==> src/rtl/rtc_pkg.sv <==
// Shared definitions for the RTC time-edit path: FSM states, field selects,
// register addresses and the field wrap helpers.
package rtc_pkg;

  typedef enum logic [2:0] {
    ST_IDLE,
    ST_EDIT,
    ST_WR_SEC,
    ST_GAP_MIN,
    ST_WR_MIN,
    ST_GAP_HR,
    ST_WR_HR,
    ST_FIN
  } state_t;

  typedef enum logic [1:0] {
    FIELD_SEC = 2'd0,
    FIELD_MIN = 2'd1,
    FIELD_HR  = 2'd2
  } field_t;

  localparam logic [7:0] RTC_SEC_ADDR = 8'h21;
  localparam logic [7:0] RTC_MIN_ADDR = 8'h22;
  localparam logic [7:0] RTC_HR_ADDR  = 8'h23;

  localparam logic [5:0] MAX_SEC = 6'd59;
  localparam logic [4:0] MAX_HR  = 5'd23;

  // One up/down step with wrap at both ends of 0..max_v.
  function automatic logic [5:0] wrap_step(input logic [5:0] v,
                                           input logic [5:0] max_v,
                                           input logic       up);
    if (up) return (v == max_v) ? 6'd0 : v + 6'd1;
    else    return (v == 6'd0)  ? max_v : v - 6'd1;
  endfunction

  function automatic field_t next_field(input field_t f);
    unique case (f)
      FIELD_SEC: return FIELD_MIN;
      FIELD_MIN: return FIELD_HR;
      default:   return FIELD_SEC;
    endcase
  endfunction

endpackage

==> src/rtl/bin2bcd6.sv <==
// Combinational 6-bit binary (0..63) to packed two-digit BCD {tens, ones}.
module bin2bcd6 (
  input  logic [5:0] bin,
  output logic [7:0] bcd
);

  logic [3:0] tens;
  logic [3:0] base_lo;

  // NOTE: every variable assigned in always_comb gets a default first so no
  // path leaves it unassigned, which would otherwise infer a latch.
  always_comb begin
    tens    = 4'd0;
    base_lo = 4'd0;
    if (bin >= 6'd60) begin
      tens = 4'd6; base_lo = 4'hC;
    end else if (bin >= 6'd50) begin
      tens = 4'd5; base_lo = 4'h2;
    end else if (bin >= 6'd40) begin
      tens = 4'd4; base_lo = 4'h8;
    end else if (bin >= 6'd30) begin
      tens = 4'd3; base_lo = 4'hE;
    end else if (bin >= 6'd20) begin
      tens = 4'd2; base_lo = 4'h4;
    end else if (bin >= 6'd10) begin
      tens = 4'd1; base_lo = 4'hA;
    end
  end

  // ones = bin - 10*tens always lies in 0..9, so the low nibbles of the
  // operands (base_lo = low nibble of 10*tens) yield it exactly modulo 16.
  assign bcd = {tens, bin[3:0] - base_lo};

endmodule

==> src/rtl/time_set_ctrl.sv <==
// Time-edit controller: captures the running time, lets the user step one field
// at a time, then commits sec/min/hr to the RTC as packed BCD over req/ack.
module time_set_ctrl
  import rtc_pkg::*;
#(
  parameter logic [7:0] SEC_ADDR = RTC_SEC_ADDR,
  parameter logic [7:0] MIN_ADDR = RTC_MIN_ADDR,
  parameter logic [7:0] HR_ADDR  = RTC_HR_ADDR
) (
  input  logic       clk,
  input  logic       reset,
  input  logic       btn_edit,
  input  logic       btn_next,
  input  logic       btn_up,
  input  logic       btn_down,
  input  logic [5:0] cur_sec,
  input  logic [5:0] cur_min,
  input  logic [4:0] cur_hr,
  input  logic       wr_ack,
  output logic       edit_active,
  output logic [1:0] field_sel,
  output logic [5:0] edit_sec,
  output logic [5:0] edit_min,
  output logic [4:0] edit_hr,
  output logic       wr_req,
  output logic [7:0] wr_addr,
  output logic [7:0] wr_data,
  output logic       done
);

  state_t     state;
  field_t     sel;
  logic [5:0] bcd_in;
  logic [7:0] bcd;

  assign field_sel = sel;

  // The converter sees the field about to be written on the next edge.
  always_comb begin
    bcd_in = edit_sec;
    unique case (state)
      ST_GAP_MIN: bcd_in = edit_min;
      ST_GAP_HR:  bcd_in = {1'b0, edit_hr};
      default:    bcd_in = edit_sec;
    endcase
  end

  bin2bcd6 u_bin2bcd6 (
    .bin (bcd_in),
    .bcd (bcd)
  );

  // NOTE: sequential state uses non-blocking assignments only, so every
  // register samples pre-edge values regardless of statement order.
  always_ff @(posedge clk) begin
    if (reset) begin
      state       <= ST_IDLE;
      sel         <= FIELD_SEC;
      edit_active <= 1'b0;
      edit_sec    <= '0;
      edit_min    <= '0;
      edit_hr     <= '0;
      wr_req      <= 1'b0;
      wr_addr     <= '0;
      wr_data     <= '0;
      done        <= 1'b0;
    end else begin
      done <= 1'b0;
      unique case (state)
        ST_IDLE: begin
          if (btn_edit) begin
            edit_sec    <= cur_sec;
            edit_min    <= cur_min;
            edit_hr     <= cur_hr;
            sel         <= FIELD_SEC;
            edit_active <= 1'b1;
            state       <= ST_EDIT;
          end
        end

        ST_EDIT: begin
          if (btn_edit) begin
            wr_req  <= 1'b1;
            wr_addr <= SEC_ADDR;
            wr_data <= bcd;
            state   <= ST_WR_SEC;
          end else if (btn_next) begin
            sel <= next_field(sel);
          end else if (btn_up ^ btn_down) begin
            unique case (sel)
              FIELD_SEC: edit_sec <= wrap_step(edit_sec, MAX_SEC, btn_up);
              FIELD_MIN: edit_min <= wrap_step(edit_min, MAX_SEC, btn_up);
              FIELD_HR:  edit_hr  <= 5'(wrap_step({1'b0, edit_hr}, {1'b0, MAX_HR}, btn_up));
              default:   sel      <= FIELD_SEC;
            endcase
          end
        end

        ST_WR_SEC: begin
          if (wr_ack) begin
            wr_req <= 1'b0;
            state  <= ST_GAP_MIN;
          end
        end

        ST_GAP_MIN: begin
          wr_req  <= 1'b1;
          wr_addr <= MIN_ADDR;
          wr_data <= bcd;
          state   <= ST_WR_MIN;
        end

        ST_WR_MIN: begin
          if (wr_ack) begin
            wr_req <= 1'b0;
            state  <= ST_GAP_HR;
          end
        end

        ST_GAP_HR: begin
          wr_req  <= 1'b1;
          wr_addr <= HR_ADDR;
          wr_data <= bcd;
          state   <= ST_WR_HR;
        end

        ST_WR_HR: begin
          if (wr_ack) begin
            wr_req <= 1'b0;
            done   <= 1'b1;
            state  <= ST_FIN;
          end
        end

        ST_FIN: begin
          edit_active <= 1'b0;
          state       <= ST_IDLE;
        end

        default: state <= ST_IDLE;
      endcase
    end
  end

endmodule

==> config.mk <==
export PLATFORM = ihp-sg13g2
export DESIGN_NAME = time_set_ctrl
export DESIGN_NICKNAME = d
export VERILOG_FILES = /design/src/rtl/rtc_pkg.sv /design/src/rtl/bin2bcd6.sv /design/src/rtl/time_set_ctrl.sv
export SDC_FILE = /design/constraint.sdc
export NUM_CORES = 1
export LEC_CHECK = 0
export ABC_AREA = 1
export BUFFER_PORTS_ARGS = -buffer_cell sg13g2_buf_4
export CORE_MARGIN = 18
export CORE_UTILIZATION = 35
export CTS_BUF_LIST = sg13g2_buf_8
export CTS_CLUSTER_DIAMETER = 150
export CTS_CLUSTER_SIZE = 4
export DETAILED_ROUTE_END_ITERATION = 10
export HOLD_SLACK_MARGIN = 0.1
export PLACE_DENSITY = 0.61
export SYNTH_ARGS = -nofsm -noshare
export SYNTH_HDL_FRONTEND = slang
export SYNTH_SLANG_ARGS = --single-unit
==> constraint.sdc <==
create_clock -name clk -period 2.5 [get_ports clk]
set_input_delay 0.25 -clock clk [delete_from_list [all_inputs] [get_ports clk]]
set_output_delay 0.25 -clock clk [all_outputs]
set_load 0.03 [all_outputs]
==> results of run 1 <==
==> per-layer routing <==
layer / track usage [%] / up-vias / share of wire [%] / wire, um
Metal1: - / 1454 / - / -
Metal2: 14.8 / 1145 / 54 / 5380
Metal3: 9.84 / 28 / 45 / 4550
Metal4: 0 / 0 / 1.1 / 108
Metal5: 0 / - / 0 / 0
==> through the flow <==
| step | std cells | instance area [um^2] |
|---|---|---|
| finish | 488 | 5930 |
| global route | 488 | 5930 |
| global placement | 474 | 5690 |
| floorplan | 422 | 4970 |
| detailed placement | 474 | 5690 |
| CTS | 488 | 5930 |
==> layout make-up <==
class                           count  area, um^2
Clock buffer                        9         212
Sequential cell                    35        1710
Fill cell                         861        7130
Tie cell                           41         298
Inverter                           49         287
Timing Repair Buffer               70         907
Multi-Input combinational cell    279        2490
Clock inverter                      5        27.2
==> sequential cells by signal, summed over array words and instances, names as in the netlist <==
name	count
wr_req	1
edit_active	1
edit_min	6
edit_sec	6
done	1
wr_data	7
wr_addr	3
edit_hr	5
field_sel	2
state	3
==> cells in the mapped netlist <==
cell / count / area, um^2
nor2b_1: 3 / 27.2
nand2_1: 59 / 428
inv_8: 1 / 18.1
o21ai_1: 41 / 372
a22oi_1: 4 / 43.4
xnor2_1: 8 / 116
a21oi_2: 4 / 58.1
tielo: 1 / 7.26
buf_1: 15 / 109
tiehi: 1 / 7.26
nand3_1: 27 / 245
a21oi_1: 50 / 454
a221oi_1: 3 / 43.5
buf_16: 1 / 45.4
nor2_2: 8 / 87.1
inv_1: 44 / 240
nor3_1: 11 / 99.8
inv_2: 4 / 29.0
nand4_1: 2 / 21.8
nand2b_1: 8 / 72.6
a21o_1: 2 / 25.4
nor2_1: 39 / 283
nor4_1: 1 / 10.9
dfrbpq_1: 35 / 1710
nand2_2: 8 / 87.1
nand3b_1: 1 / 12.7
buf_4: 2 / 29.0
==> critical path, delay by kind of cell (launching register included) <==
family	cells	cell delay, ns
simple gates	10	0.95
buf+inv	2	0.29
compound gates	3	0.28
flops	1	0.21
==> final timing paths <==
| path | depth (start not counted) | slack (ns) | to |
|---|---|---|---|
| min reg2reg | 2 | 0.30 | wr_req$_SDFFE_PP0P_ |
| max reg2reg | 15 | 0.63 | wr_data[3]$_SDFFE_PP0P_ |
| min | 3 | 0.23 | done$_SDFF_PP0_ |
| max | 15 | 0.63 | wr_data[3]$_SDFFE_PP0P_ |
==> logic make-up (layout without fill, tap and decap cells) <==
group | count (synthesis) | in the layout
simple gates | 167 | 167
flops | 35 | 35
other cells | 2 | 41
buf+inv | 67 | 133
compound gates | 104 | 104
xor+xnor | 8 | 8
==> power breakdown <==
group          switching (uW)  total [uW]  internal [uW]
Combinational             302         491            189
Sequential               51.3         898            847
Clock                     167         438            270
==> flow_summary.toml, run 1 <==
[run_status]
status = "finished clean"

[grt]
antenna_found_initial = 0
track_usage_pct = 6.01
grt_max_degree = 9
grt_pass1_vias = 2632
grt_overflow = 0
grt_pass1_wl_mm = 16.0

[synth]
synth-simple-area-share_pct = 29.3
ys_seq_area_share_pct = 36.6
synth_seq_cells = 35
netlist_area_mm2 = 0.00469
synth_area_per_cell_um2 = 12.2
yosys-mux-area-fraction_pct = 0
synth-xor-area-share_pct = 2.48
synth_compound_area_share_pct = 21.3
synth.distinct_cells = 27
yosysWarningCount = 1
netlist_instances = 383
synth_comb_area_leader = "simple AND/OR/NAND/NOR gates"

[detailed_routing]
wl_per_cell_um = 20.6
num_vias = 2627
via_per_inst = 5.38
dr.pass1.iters = 4
initialDrtViolationCount = 156
drc = 0
ant_nets = 0
wirelength_mm = 10.0

[clocking]
cts_buffers = 9
cts_setup_buffers = 0
clk_pin_slew_worst_paths_ns = 0.03
ctsResizeCount = 0
htree_levels = 3
clock_latency_ns = 0.17
hold_buffers = 0
cts_tree = "built"
clk_path_buf_depth = 2
root_buffer = "buf_8"
clkSinkCount = 35

[timing]
fmax_mhz = 536
holdWs_ns = 0.230
finalCriticalPeriod_ns = 1.87
worstMarginPinSlew_ns = 0.343
drv_fanout = 0
slew_headroom_pct = 86.3
final.setup.tns_ns = 0
drv_slew = 0
final_hold_viol_count = 0
timing.final.crit_share_pct = 74.6
finClkSkew_ns = 0.00277
rsz0062_at_grt = "false"
setup_slack_ns = 0.635
setup_violations = 0

[die]
nWellTaps = 0
die_h_um = 152
die_x_um = 152
rows = 30
fp.dieArea_mm2 = 0.0230
io_pins = 62
coreArea_mm2 = 0.0131
start_util_pct = 35.9

[placement]
place_congestion = 0.488
dp_slack_ns = 0.679
port_buffers = 55
dpl.hpwl_mm = 8.06

[critical_path]
critical_path_class = "reg -> reg"
r2r_start = "state[2]$_SDFFE_PP0P_"
critPathMaxFanout = 7
startpoint = "state[2]$_SDFFE_PP0P_"
cpMaxStageDelayCell = "nand3_1"
endpoint_kind = "register"
worstPathCellList = "buf_1 -> nand3_1 -> nand2_2 -> nor2_1 -> nor2_2 -> inv_1 -> o21ai_1 -> nand2_1 -> nand2_2 -> nor2_2 -> a21oi_2 -> nand2_2 -> nand2_2 -> nand2_2 -> a21oi_2"
cpMostUsedCell = "nand2_2"
worstPathRequired_ns = 2.55
max_stage_delay_ns = 0.33
crit_arrival_ns = 1.91
cp-start-kind = "register"

[finish]
final_cell_mix = "nand2_1, buf_4, a21oi_1"
layout_commonest_cell = "nand2_1"
final_nets = 509
postLayoutCoreUtil_pct = 45.4
area_growth_pct = 26.6
drive_above_1_share_pct = 18.2
diodes = 0

[pwr]
peakVddDrop_uv = 5260
cellPowerDensity_mw_per_mm2 = 308
power_uw = 1830
p_leak_uw = 0.468

[run]
maxCapViolCount = 0

[worst_hold_path]
hold_path.class = "in -> reg"
hold_start = "wr_ack"
Power figures use the tool's default switching activity.
==> run 2, diff against run 1 <==
--- a/config.mk
+++ b/config.mk
@@ -5,7 +5,7 @@
 export SDC_FILE = /design/constraint.sdc
 export NUM_CORES = 1
 export LEC_CHECK = 0
-export ABC_AREA = 1
+export ABC_AREA = 0
 export BUFFER_PORTS_ARGS = -buffer_cell sg13g2_buf_4
 export CORE_MARGIN = 18
 export CORE_UTILIZATION = 35
@@ -14,7 +14,7 @@
 export CTS_CLUSTER_SIZE = 4
 export DETAILED_ROUTE_END_ITERATION = 10
 export HOLD_SLACK_MARGIN = 0.1
-export PLACE_DENSITY = 0.61
+export PLACE_DENSITY = 0.62
 export SYNTH_ARGS = -nofsm -noshare
 export SYNTH_HDL_FRONTEND = slang
 export SYNTH_SLANG_ARGS = --single-unit
==> constraint.sdc (replaced) <==
create_clock -name clk -period 1.55 [get_ports clk]
set_input_delay 0.155 -clock clk [delete_from_list [all_inputs] [get_ports clk]]
set_output_delay 0.155 -clock clk [all_outputs]
set_load 0.03 [all_outputs]
==> flow_summary.toml, run 2 <==
[synth]
yosysWarningCount = 1
ys.flop_type = "dfrbpq_1"
ys_seq_area_share_pct = 33.9
synth_seq_cells = 35
synth_commonest_cells = "a21oi_1, o21ai_1, nor2_1, dfrbpq_1, nand2_1"
yosysMostFrequentCell = "a21oi_1"
yosys-top-cells-area = "dfrbpq_1, a21oi_1, o21ai_1, nor2_1, nand2_1"
yosysTopAreaCell = "dfrbpq_1"
netlist_instances = 401
netlist_area_mm2 = 0.00505
synth_area_per_cell_um2 = 12.6
synth.distinct_cells = 31
yosysTopAreaCellShare_pct = 33.9

[clocking]
clk_pin_slew_worst_paths_ns = 0.03
clkSinkCount = 35
htree_levels = 3
clk_path_buf_depth = 2
root_buffer = "buf_8"
cts_tree = "built"
clock_latency_ns = 0.17
hold_buffers = 0
cts_buffers = 9

[timing]
slew_headroom_pct = 87.5
fmax_mhz = 692
setup_violations = 0
finalCriticalPeriod_ns = 1.45
setup_slack_ns = 0.104
finClkSkew_ns = 0.00359
drv_slew = 0
drv_fanout = 0
timing.final.crit_share_pct = 93.3
holdWs_ns = 0.151
worstMarginPinSlew_ns = 0.312
final_hold_viol_count = 0

[worst_hold_path]
hold_path.class = "in -> reg"

[critical_path]
endpoint_kind = "register"
critical_path_class = "reg -> reg"
critPathMaxFanout = 8
cp-start-kind = "register"
worstPathRequired_ns = 1.59
crit_arrival_ns = 1.49

[placement]
dpl.hpwl_mm = 9.05
port_buffers = 55
place_congestion = 0.501
dp_slack_ns = 0.105

[pwr]
cellPowerDensity_mw_per_mm2 = 455
peakVddDrop_uv = 5020
p_leak_uw = 0.496

[finish]
final_nets = 542
largest-register = "wr_data"
drive_above_1_share_pct = 14.8
final_cell_mix = "buf_4, buf_1, a21oi_1"
top_regs = "wr_data x7, edit_min x6, edit_sec x6"
layout_commonest_cell = "buf_4"
largest_reg_flops = 7
area_growth_pct = 28.2
diodes = 0

[detailed_routing]
wirelength_mm = 11.5
dr.pass1.iters = 4
wl_per_cell_um = 22.0
drc = 0
initialDrtViolationCount = 143
num_vias = 3033
via_per_inst = 5.82
ant_nets = 0

[die]
coreArea_mm2 = 0.0140
fp.dieArea_mm2 = 0.0244
nWellTaps = 0
rows = 31
die_x_um = 156
start_util_pct = 36.1
die_h_um = 156
io_pins = 62

[grt]
grt_pass1_wl_mm = 18.3
track_usage_pct = 6.52
antenna_found_initial = 0
grt_pass1_vias = 3016
grt_overflow = 0
grt_max_degree = 9

[run_status]
status = "finished clean"

[run]
maxCapViolCount = 0
[run 2: cell types whose count changed after synthesis, sizes merged, moves of 10 or more]
cell,change
a21oi,-10
a22oi,+10
nand3b,+10
buf,+22
nand2,-32
nor2,-11
and2,+13
inv,-31
[run 2: cells by family (layout without fill, tap and decap cells)]
| kind of cell | after synthesis | after routing | synth area share (%) |
|---|---|---|---|
| AND/OR/NAND/NOR | 179 | 179 | 31.6 |
| other | 2 | 41 | 0.287 |
| multiplexers | 2 | 2 | 0.718 |
| XOR/XNOR | 6 | 6 | 1.72 |
| buffers and inverters | 58 | 139 | 8.23 |
| AO/OA/AOI/OAI | 119 | 119 | 23.5 |
| flip-flops | 35 | 35 | 33.9 |
[run 2: layout make-up]
class                   count  area (um^2)
multi-input cells         306         2910
repair buffers            107         1210
fillers                   902         7530
tie cells                  41          298
clock inverters             5         27.2
flip-flops and latches     35         1720
inverters                  18         99.8
clock buffers               9          212
[run 2: critical path, stage by stage (launching register included)]
cell	delay [ns]
dfrbpq_2	0.21
buf_2	0.12
nand3b_1	0.14
a21o_1	0.17
a221oi_1	0.20
buf_2	0.14
nand3_1	0.12
nand3_1	0.07
nand2_1	0.06
o21ai_1	0.09
[run 2: timing repair]
item | CTS | global route
setup buffers | 0 | 4
gates resized for setup | 0 | 8
endpoints found under the setup margin | 0 | 5
[run 2: power breakdown]
part           switching, uW  internal, uW
Clock                    269           435
Combinational            483           337
Sequential              76.2          1340
Total                    829          2120
[run 2: metal layers]
| layer | global-route usage, % | vias up | routed length (um) | share of wire [%] |
|---|---|---|---|---|
| Metal5 | 0 | - | 36 | 0.31 |
| Metal4 | 0 | 3 | 273 | 2.4 |
| Metal3 | 10.4 | 64 | 5090 | 44 |
| Metal2 | 16.3 | 1339 | 6080 | 53 |
| Metal1 | - | 1627 | - | - |
[run 2: path summary, 6_finish.rpt]
check                   startpoint                 endpoint  slack (ns)  cells past startpoint
max          state[2]$_SDFFE_PP0P_  wr_data[3]$_SDFFE_PP0P_        0.10                      9
min                         wr_ack          done$_SDFF_PP0_        0.15                      3
max reg2reg  state[2]$_SDFFE_PP0P_  wr_data[3]$_SDFFE_PP0P_        0.10                      9
min reg2reg    wr_req$_SDFFE_PP0P_      wr_req$_SDFFE_PP0P_        0.29                      2
[run 2: metrics by stage]
step / instance area [um^2] / TNS, ns / instances / power, uW / utilization (%)
after floorplan: 5330 / 0 / 440 / 1960 / -
after global placement: 6180 / 0 / 503 / 2230 / 44.1
after detailed placement: 6180 / 0 / 503 / 2250 / 44.1
after CTS: 6420 / 0 / 517 / 2970 / 45.8
after global routing: 6480 / -0.0110 / 521 / 3120 / 46.2
final: 6480 / 0 / 521 / 2950 / 46.2
==> run 3, diff against run 2 <==
--- a/config.mk
+++ b/config.mk
@@ -14,7 +14,7 @@
 export CTS_CLUSTER_SIZE = 4
 export DETAILED_ROUTE_END_ITERATION = 10
 export HOLD_SLACK_MARGIN = 0.1
-export PLACE_DENSITY = 0.62
+export PLACE_DENSITY_LB_ADDON = 0.2
 export SYNTH_ARGS = -nofsm -noshare
 export SYNTH_HDL_FRONTEND = slang
 export SYNTH_SLANG_ARGS = --single-unit
==> flow_summary.toml, run 3 (synthesis gave the netlist of run 2 again) <==
[run_status]
status = "finished clean"

[detailed_routing]
wirelength_mm = 11.2
via_per_inst = 5.75
dr.pass1.iters = 4
wl_per_cell_um = 21.5
drc = 0
ant_nets = 0
initialDrtViolationCount = 195
num_vias = 2990

[timing]
slew_headroom_pct = 88.2
timing.final.crit_share_pct = 92.7
setup_violations = 0
final_hold_viol_count = 0
worstMarginPinSlew_ns = 0.297
rsz0062_at_grt = "false"
final.setup.tns_ns = 0
drv_slew = 0
finalCriticalPeriod_ns = 1.44
finClkSkew_ns = 0.00298
drv_fanout = 0
fmax_mhz = 696

[clocking]
clk_path_buf_depth = 2
ctsResizeCount = 0
root_buffer = "buf_8"
htree_levels = 3
cts_setup_buffers = 0
cts_tree = "built"
clk_pin_slew_worst_paths_ns = 0.03
clkSinkCount = 35
cts_buffers = 9
clock_latency_ns = 0.17
hold_buffers = 0

[pwr]
peakVddDrop_uv = 4750
power_frac_comb_pct = 28.1
internal_power_uw = 2120
cellPowerDensity_mw_per_mm2 = 456
p_leak_uw = 0.501
pwr-share-seq_pct = 48.1
p_sw_uw = 823
power_uw = 2950
clockPowerShare_pct = 23.8
netSwitchingFraction_pct = 27.9

[critical_path]
cpMostUsedCell = "nor3_1"
max_stage_delay_ns = 0.22
worstPathCellList = "buf_1 -> nand3b_1 -> a21o_1 -> a221oi_1 -> or4_1 -> nand3_1 -> nor3_1 -> nor3_1"
cp-start-kind = "register"
endpoint_kind = "register"
critPathMaxFanout = 7
crit_arrival_ns = 1.49
regToRegSetupSlack_ns = 0.11
cpLargestDelayFamily = "simple AND/OR/NAND/NOR gates"
worstPathRequired_ns = 1.60
path_buf_inv = 1
cpMaxStageDelayCell = "dfrbpq_1"
critical_path_class = "reg -> reg"

[finish]
largest_reg_flops = 7
layout_commonest_cell = "buf_4"
diodes = 0
final_cell_mix = "buf_4, o21ai_1, a21oi_1"
finalNonFillerCells = 520
fillers = 887
top_regs = "wr_data x7, edit_min x6, edit_sec x6"
final_nets = 541
register_area_mm2 = 0.00171
area_growth_pct = 28.0
drive_above_1_share_pct = 14.4
largest-register = "wr_data"
final_cell_area_mm2 = 0.00647
multiInputGateArea_mm2 = 0.00291

[grt]
antenna_found_initial = 0
grt_pass1_wl_mm = 18.2
grt_pass1_vias = 2969
grt_overflow = 0
grt_max_degree = 9
track_usage_pct = 6.50

[worst_hold_path]
hold_path.class = "in -> reg"

[placement]
dpl.hpwl_mm = 8.96
port_buffers = 55
dpl-instance-area_mm2 = 0.00622
dp.cells = 506
place_congestion = 0.480

[die]
io_pins = 62
fp.dieArea_mm2 = 0.0244
nWellTaps = 0
start_util_pct = 36.1
rows = 31
die_h_um = 156
die_x_um = 156
coreArea_mm2 = 0.0140

[run]
maxCapViolCount = 0
[run 3: cell types whose count changed in the layout (fill, tap and decap cells not counted), moves of 2 or more]
| cell | change |
|---|---|
| buf_1 | -3 |
| dfrbpq_1 | +2 |
| buf_2 | +2 |
| dfrbpq_2 | -2 |
[run 3: per-stage QoR]
step | hold slack [ns] | worst slack (ns) | util (%)
5_1_grt | 0.130 | 0.00893 | 46.2
4_1_cts | 0.136 | 0.123 | 46.1
6_report | 0.143 | 0.113 | 46.2
2_1_floorplan | 0.242 | 0.201 | -
3_3_place_gp | 0.284 | 0.161 | 44.4
3_5_place_dp | 0.285 | 0.135 | 44.4
[run 3: final timing paths]
kind                                               from                      end  cells past startpoint
worst max-delay path              state[1]$_SDFFE_PP0P_  wr_data[4]$_SDFFE_PP0P_                      8
worst min-delay path                              reset  wr_data[2]$_SDFFE_PP0P_                      2
worst max register to register    state[1]$_SDFFE_PP0P_  wr_data[4]$_SDFFE_PP0P_                      8
worst min register to register  wr_addr[5]$_SDFFE_PP0P_  wr_addr[5]$_SDFFE_PP0P_                      2
[run 3: layout make-up]
class	count	share of cell area, %
clock buffers	9	3.28
clock inverters	5	0.421
inverters	18	1.52
multi-input cells	306	45.0
flip-flops and latches	35	26.5
tie cells	41	4.60
repair buffers	106	18.6
[run 3: power groups by stage]
stage	logic, uW	clock network [uW]	registers [uW]
6_report	829	701	1420
4_1_cts	830	727	1420
5_1_grt	922	770	1430
2_1_floorplan	491	0	1470
3_3_place_gp	817	0	1430
3_5_place_dp	827	0	1430
[run 3: per-layer routing]
layer	track usage [%]	vias up	wire length (um)
Metal5	0	-	0
Metal4	0	0	244
Metal3	9.85	56	4830
Metal2	17.0	1313	6100
Metal1	-	1621	-
